## config.mk

```make
export PLATFORM = asap7
export DESIGN_NAME = wb_regfile_flat
export DESIGN_NICKNAME = d
export VERILOG_FILES = /design/src/rtl/wb_regfile_if.sv /design/src/rtl/wb_regfile.sv /design/src/flat_wrapper.sv
export SDC_FILE = /design/constraint.sdc
export NUM_CORES = 2
export LEC_CHECK = 0
export ABC_AREA = 0
export BUFFER_PORTS_ARGS = -buffer_cell BUFx4_ASAP7_75t_R
export CORE_ASPECT_RATIO = 1.4
export CORE_MARGIN = 2
export CORE_UTILIZATION = 45
export CORNER = WC
export CTS_BUF_LIST = BUFx4_ASAP7_75t_R
export DETAILED_ROUTE_END_ITERATION = 7
export HOLD_SLACK_MARGIN = 6.0
export SETUP_SLACK_MARGIN = 15.0
export SYNTH_ARGS = -nofsm -noshare
export SYNTH_HDL_FRONTEND = slang
export SYNTH_SLANG_ARGS = --single-unit
```

## constraint.sdc

```tcl
# times in ps, capacitances in fF
create_clock -name clk -period 6920 [get_ports clk]
set_clock_uncertainty 5 [all_clocks]
set_input_delay 1038 -clock clk [delete_from_list [all_inputs] [get_ports clk]]
set_output_delay 1038 -clock clk [all_outputs]
set_load 5 [all_outputs]
```

## src/rtl/wb_regfile_if.sv

```systemverilog
// wb_regfile_if: WB-stage write bus, ID read ports and retire counter of wb_regfile.
//   master: drives the WB-stage signals and read addresses, sees the read data and counter.
//   slave : the register file side.
interface wb_regfile_if #(parameter int CNT_W = 64);
   logic [4:0]       wb_rd;
   logic [1:0]       wb_control;
   logic [31:0]      wb_result;
   logic [31:0]      wb_read_data;
   logic             wb_valid;
   logic [4:0]       rs1_addr;
   logic [4:0]       rs2_addr;
   logic [31:0]      rs1_data;
   logic [31:0]      rs2_data;
   logic [31:0]      wb_write_data;
   logic             wb_we;
   logic [CNT_W-1:0] retire_count;
   modport master (
      output wb_rd, wb_control, wb_result, wb_read_data, wb_valid, rs1_addr, rs2_addr,
      input  rs1_data, rs2_data, wb_write_data, wb_we, retire_count
   );
   modport slave (
      input  wb_rd, wb_control, wb_result, wb_read_data, wb_valid, rs1_addr, rs2_addr,
      output rs1_data, rs2_data, wb_write_data, wb_we, retire_count
   );
endinterface

```

## src/rtl/wb_regfile.sv

```systemverilog
// wb_regfile: writeback select, 32x32 register file with write-through read ports, retire counter.
//   clk   : pipeline clock
//   reset : asynchronous active-high reset (x2 <= SP_RESET, everything else 0)
//   bus   : wb_regfile_if slave (WB-stage inputs, two read ports, wb_write_data/wb_we, retire_count)
module wb_regfile #(
   parameter logic [31:0] SP_RESET = 32'h0000_0000,
   parameter int          CNT_W    = 64
) (
   input  logic        clk,
   input  logic        reset,
   wb_regfile_if.slave bus
);
   logic [31:0]      regs [32];
   logic [CNT_W-1:0] cnt;
   assign bus.wb_write_data = bus.wb_control[0] ? bus.wb_read_data : bus.wb_result;
   assign bus.wb_we         = bus.wb_control[1] && (bus.wb_rd != 5'd0);
   // write-first bypass so ID sees the value committing this cycle
   assign bus.rs1_data = (bus.rs1_addr == 5'd0) ? 32'd0 :
                         (bus.wb_we && bus.rs1_addr == bus.wb_rd) ? bus.wb_write_data : regs[bus.rs1_addr];
   assign bus.rs2_data = (bus.rs2_addr == 5'd0) ? 32'd0 :
                         (bus.wb_we && bus.rs2_addr == bus.wb_rd) ? bus.wb_write_data : regs[bus.rs2_addr];
   assign bus.retire_count = cnt;
   // entry 0 is never written (wb_we excludes rd 0) and never read (address 0 forced to 0)
   always_ff @(posedge clk or posedge reset) begin
      if (reset) begin
         for (int i = 0; i < 32; i++) regs[i] <= (i == 2) ? SP_RESET : 32'd0;
      end else if (bus.wb_we) begin
         regs[bus.wb_rd] <= bus.wb_write_data;
      end
   end
   always_ff @(posedge clk or posedge reset) begin
      if (reset) cnt <= '0;
      else if (bus.wb_valid) cnt <= cnt + CNT_W'(1);
   end
endmodule

```

## src/flat_wrapper.sv

```systemverilog
// flat-port wrapper written by rule: the top's interface ports become plain ports
module wb_regfile_flat 
#(
   parameter logic [31:0] SP_RESET = 32'h0000_0000,
   parameter int          CNT_W    = 64
)
  (clk, reset, bus_wb_rd, bus_wb_control, bus_wb_result, bus_wb_read_data, bus_wb_valid, bus_rs1_addr, bus_rs2_addr, bus_rs1_data, bus_rs2_data, bus_wb_write_data, bus_wb_we, bus_retire_count);
  wb_regfile_if #(.CNT_W(CNT_W)) bus_i ();
  input  logic clk;
  input  logic reset;
  input wire logic [$bits(bus_i.wb_rd)-1:0] bus_wb_rd;
  input wire logic [$bits(bus_i.wb_control)-1:0] bus_wb_control;
  input wire logic [$bits(bus_i.wb_result)-1:0] bus_wb_result;
  input wire logic [$bits(bus_i.wb_read_data)-1:0] bus_wb_read_data;
  input wire logic [$bits(bus_i.wb_valid)-1:0] bus_wb_valid;
  input wire logic [$bits(bus_i.rs1_addr)-1:0] bus_rs1_addr;
  input wire logic [$bits(bus_i.rs2_addr)-1:0] bus_rs2_addr;
  output wire logic [$bits(bus_i.rs1_data)-1:0] bus_rs1_data;
  output wire logic [$bits(bus_i.rs2_data)-1:0] bus_rs2_data;
  output wire logic [$bits(bus_i.wb_write_data)-1:0] bus_wb_write_data;
  output wire logic [$bits(bus_i.wb_we)-1:0] bus_wb_we;
  output wire logic [$bits(bus_i.retire_count)-1:0] bus_retire_count;
  assign bus_i.wb_rd = bus_wb_rd;
  assign bus_i.wb_control = bus_wb_control;
  assign bus_i.wb_result = bus_wb_result;
  assign bus_i.wb_read_data = bus_wb_read_data;
  assign bus_i.wb_valid = bus_wb_valid;
  assign bus_i.rs1_addr = bus_rs1_addr;
  assign bus_i.rs2_addr = bus_rs2_addr;
  assign bus_rs1_data = bus_i.rs1_data;
  assign bus_rs2_data = bus_i.rs2_data;
  assign bus_wb_write_data = bus_i.wb_write_data;
  assign bus_wb_we = bus_i.wb_we;
  assign bus_retire_count = bus_i.retire_count;
  wb_regfile #(.SP_RESET(SP_RESET), .CNT_W(CNT_W)) u_core (.clk(clk), .reset(reset), .bus(bus_i));
endmodule
```

==> flow_metrics.tcl <==
set metrics [dict create \
    cts_hold_buffers 0 \
    grt-ovfl-total 0 \
    hold_violations 0 \
    reg2regPathDepth 6 \
    gp_congestion 0.619 \
    wl_per_cell_um 4.04 \
    crit_fanout 64 \
    ys_seq_area_frac 0.406 \
    finalSetupViolations 0 \
    initial_core_util 0.453 \
    ys_ff_latch 1056 \
    grt_pass1_wl_mm 49.6 \
    reg2reg_to "u_core.bus.retire_count[62]" \
    viasPerCell 9.15 \
    first_pass_iters 4 \
    multi_input_area_sq_um 504 \
    fin_crit_sh 0.428 \
    syn_inst 7503 \
    cts_root_buf "BUFx4" \
    peakVddDrop_mv 0.142 \
    numCtsBuffers 197 \
    num_rows 204 \
    core_area_sq_um 2170 \
    syn2layout_area_growth_pct 8.21 \
    clock_sinks 1056 \
    drv_cap 0 \
    drt_iter0_drc 2331 \
    finalNetCount 8522 \
    path_cells "BUFx10 > INVx4 > BUFx5 > AND2x2 > AND3x1 > NOR3x1 > BUFx2 > OA21x2 > AO221x1 > BUFx4" \
    synth_ff_type "DFFASRHQNx1" \
    p_seq_frac 0.413 \
    worstPathRequired_ps 5877 \
    place_area_sq_um 1040 \
    powerDensity_nw_per_um2 462 \
    synth_area_leaders "DFFASRHQNx1, OA21x2, NAND2x1" \
    criticalPathCategory "in -> out" \
    critPathTopFamily "buffers and inverters" \
    fin_crit_ps 2961 \
    min_path_cells 2 \
    tns_ps 0 \
    synth_top_area_cell "DFFASRHQNx1" \
    drt-total-wl_mm 36.6 \
    drive_above_1_share 0.356 \
    worstSetupStartpointType "input pin" \
    crit_path_end_kind "output pin" \
    synth_warnings 1 \
    maxSlewViolCount 0 \
    portBuffers 244 \
    grt_max_degree 93 \
    critPathMaxStageDelay_ps 144 \
    antenna_cells 0 \
    clk_pin_slew_ps 26 \
    p_comb_frac 0.357 \
    seq_area_sq_um 400 \
    internal_power_w 0.000323 \
    postRouteAntennaNets 0 \
    io-pin-count 245 \
    fin_area_sq_um 1070 \
    h-tree-depth 4 \
    switchingPower_w 0.000160 \
    switching_share 0.325 \
    tightest_slew_ps 316 \
    fp.dieW_um 43.6 \
    fmax_mhz 338 \
    synth_top_area_frac 0.406 \
    drc_errors 0 \
    hold_class "reg -> reg" \
    r2r_start "u_core.bus.retire_count[2]" \
    clk_latency_ps 217 \
    reg2reg_slack_ps 6208 \
    dp_hpwl_mm 22.7 \
    cts_resized 0 \
    cp.arrival_ps 1918 \
    rsz0062_at_grt "no" \
    n_fill_cell 11700 \
    syn-cell-area_sq_um 986 \
    clk_path_buf_depth 4 \
    hold_start "u_core.regs[936]" \
    status "complete, no violations" \
    postCtsSetupRepairBufs 0 \
    die-area_sq_um 2590 \
    holdPathEnd "u_core.regs[936]" \
    cts_tree "done" \
    yosys.cell_types.count 36 \
    avgSynthCellArea_sq_um 0.131 \
    final_common_cell "NAND2x1" \
    slew_headroom 0.0138 \
    final_cell_mix "NAND2x1, OA21x2, DFFASRHQNx1, TIEHIx1, AO21x1" \
    cp_slowest_cell "BUFx5" \
    grt_usage 0.163 \
    async_reset_ff_frac 1.00 \
    power.leakage_nw 9750 \
    power.clock.fraction 0.230 \
    grt_pass1_vias 68000 \
    num_vias 82900 \
    crit_buf_inv 5 \
    die_y_um 59.4 \
]
==> per-layer routing <==
metal / GRT usage / wire, um
M7: 0.00309 / 81
M6: 0.000499 / 22
M5: 0.0445 / 1580
M4: 0.0652 / 5720
M3: 0.345 / 18400
M2: 0.335 / 10900
==> final cells by class <==
cell class,instances,area share
clock inverters,24,0.00131
repair buffers,453,0.0420
clock buffers,287,0.0275
well taps,511,0.0140
multi-input cells,5092,0.472
flip-flops and latches,1056,0.375
tie cells,1056,0.0433
inverters,582,0.0241
==> kinds of logic (layout without fill, tap and decap cells) <==
| group | Yosys count | in the layout | synth area share |
|---|---|---|---|
| buffers and inverters | 1354 | 1346 | 0.0831 |
| other | 1 | 1056 | 0.0000444 |
| xor gates and xnor gates | 71 | 71 | 0.0116 |
| AOI/OAI and AO/OA | 3007 | 3007 | 0.319 |
| DFF | 1056 | 1056 | 0.406 |
| and+or+nand+nor | 2014 | 2014 | 0.181 |
==> worst reg2reg max path, delay by kind of cell, from the launching register on <==
kind / cells / stage delay, ps
xor gates and xnor gates: 1 / 21
and+or+nand+nor: 5 / 545
DFF: 1 / 106
==> state kept, by name, indices dropped and copies added, names as in the netlist <==
signal and cells:
u_core.regs 992, u_core.bus.retire_count 64
==> metrics by stage <==
step / power, W / setup WS, ps / utilization / cells / hold WS (ps)
6_report: 0.000493 / 3959 / 0.491 / 9061 / 98.5
5_1_grt: 0.000506 / 3966 / 0.491 / 9061 / 101
4_1_cts: 0.000490 / 4007 / 0.490 / 9060 / 98.0
3_5_place_dp: 0.000379 / 4010 / 0.476 / 8749 / 97.2
3_3_place_gp: 0.000378 / 4008 / 0.476 / 8749 / 97.8
2_1_floorplan: 0.000363 / 657 / - / 8558 / 95.4
==> synthesized netlist by cell type, types with 2 or more instances <==
cell	number
AND2x2	270
AND3x1	47
AND4x1	6
AO21x1	899
AO221x1	74
AO22x1	29
AO32x1	37
AO33x2	2
AOI211x1	3
AOI21x1	13
AOI221x1	4
AOI22x1	65
BUFx2	768
BUFx3	2
DFFASRHQNx1	1056
INVx1	582
NAND2x1	1282
NOR2x1	96
OA211x2	653
OA21x2	1137
OA222x2	2
OA33x2	22
OAI21x1	65
OR2x2	82
OR3x1	147
OR4x1	49
OR5x1	34
XNOR2x1	2
XNOR2x2	64
XOR2x2	5
==> power by group through the flow <==
stage               registers [W]  clock network (W)  logic (W)
floorplan                0.000213                  0   0.000149
global placement         0.000206                  0   0.000172
detailed placement       0.000206                  0   0.000173
CTS                      0.000203           0.000113   0.000174
global route             0.000205           0.000119   0.000182
finish                   0.000203           0.000113   0.000176
==> worst max-delay path by stage <==
stage	startpoint	endpoint	slack, ps	cells after the start
finish	bus_rs2_addr[0]	bus_rs2_data[1]	3959	10
global route	bus_rs2_addr[1]	bus_rs2_data[8]	3966	11
CTS	bus_rs2_addr[1]	bus_rs2_data[8]	4007	11
detailed placement	bus_rs2_addr[1]	bus_rs2_data[8]	4010	11
global placement	bus_rs2_addr[1]	bus_rs2_data[8]	4008	11
floorplan	reset	u_core.bus.retire_count[0]	657	1
Note: power is estimated with default switching activity, not from simulation.
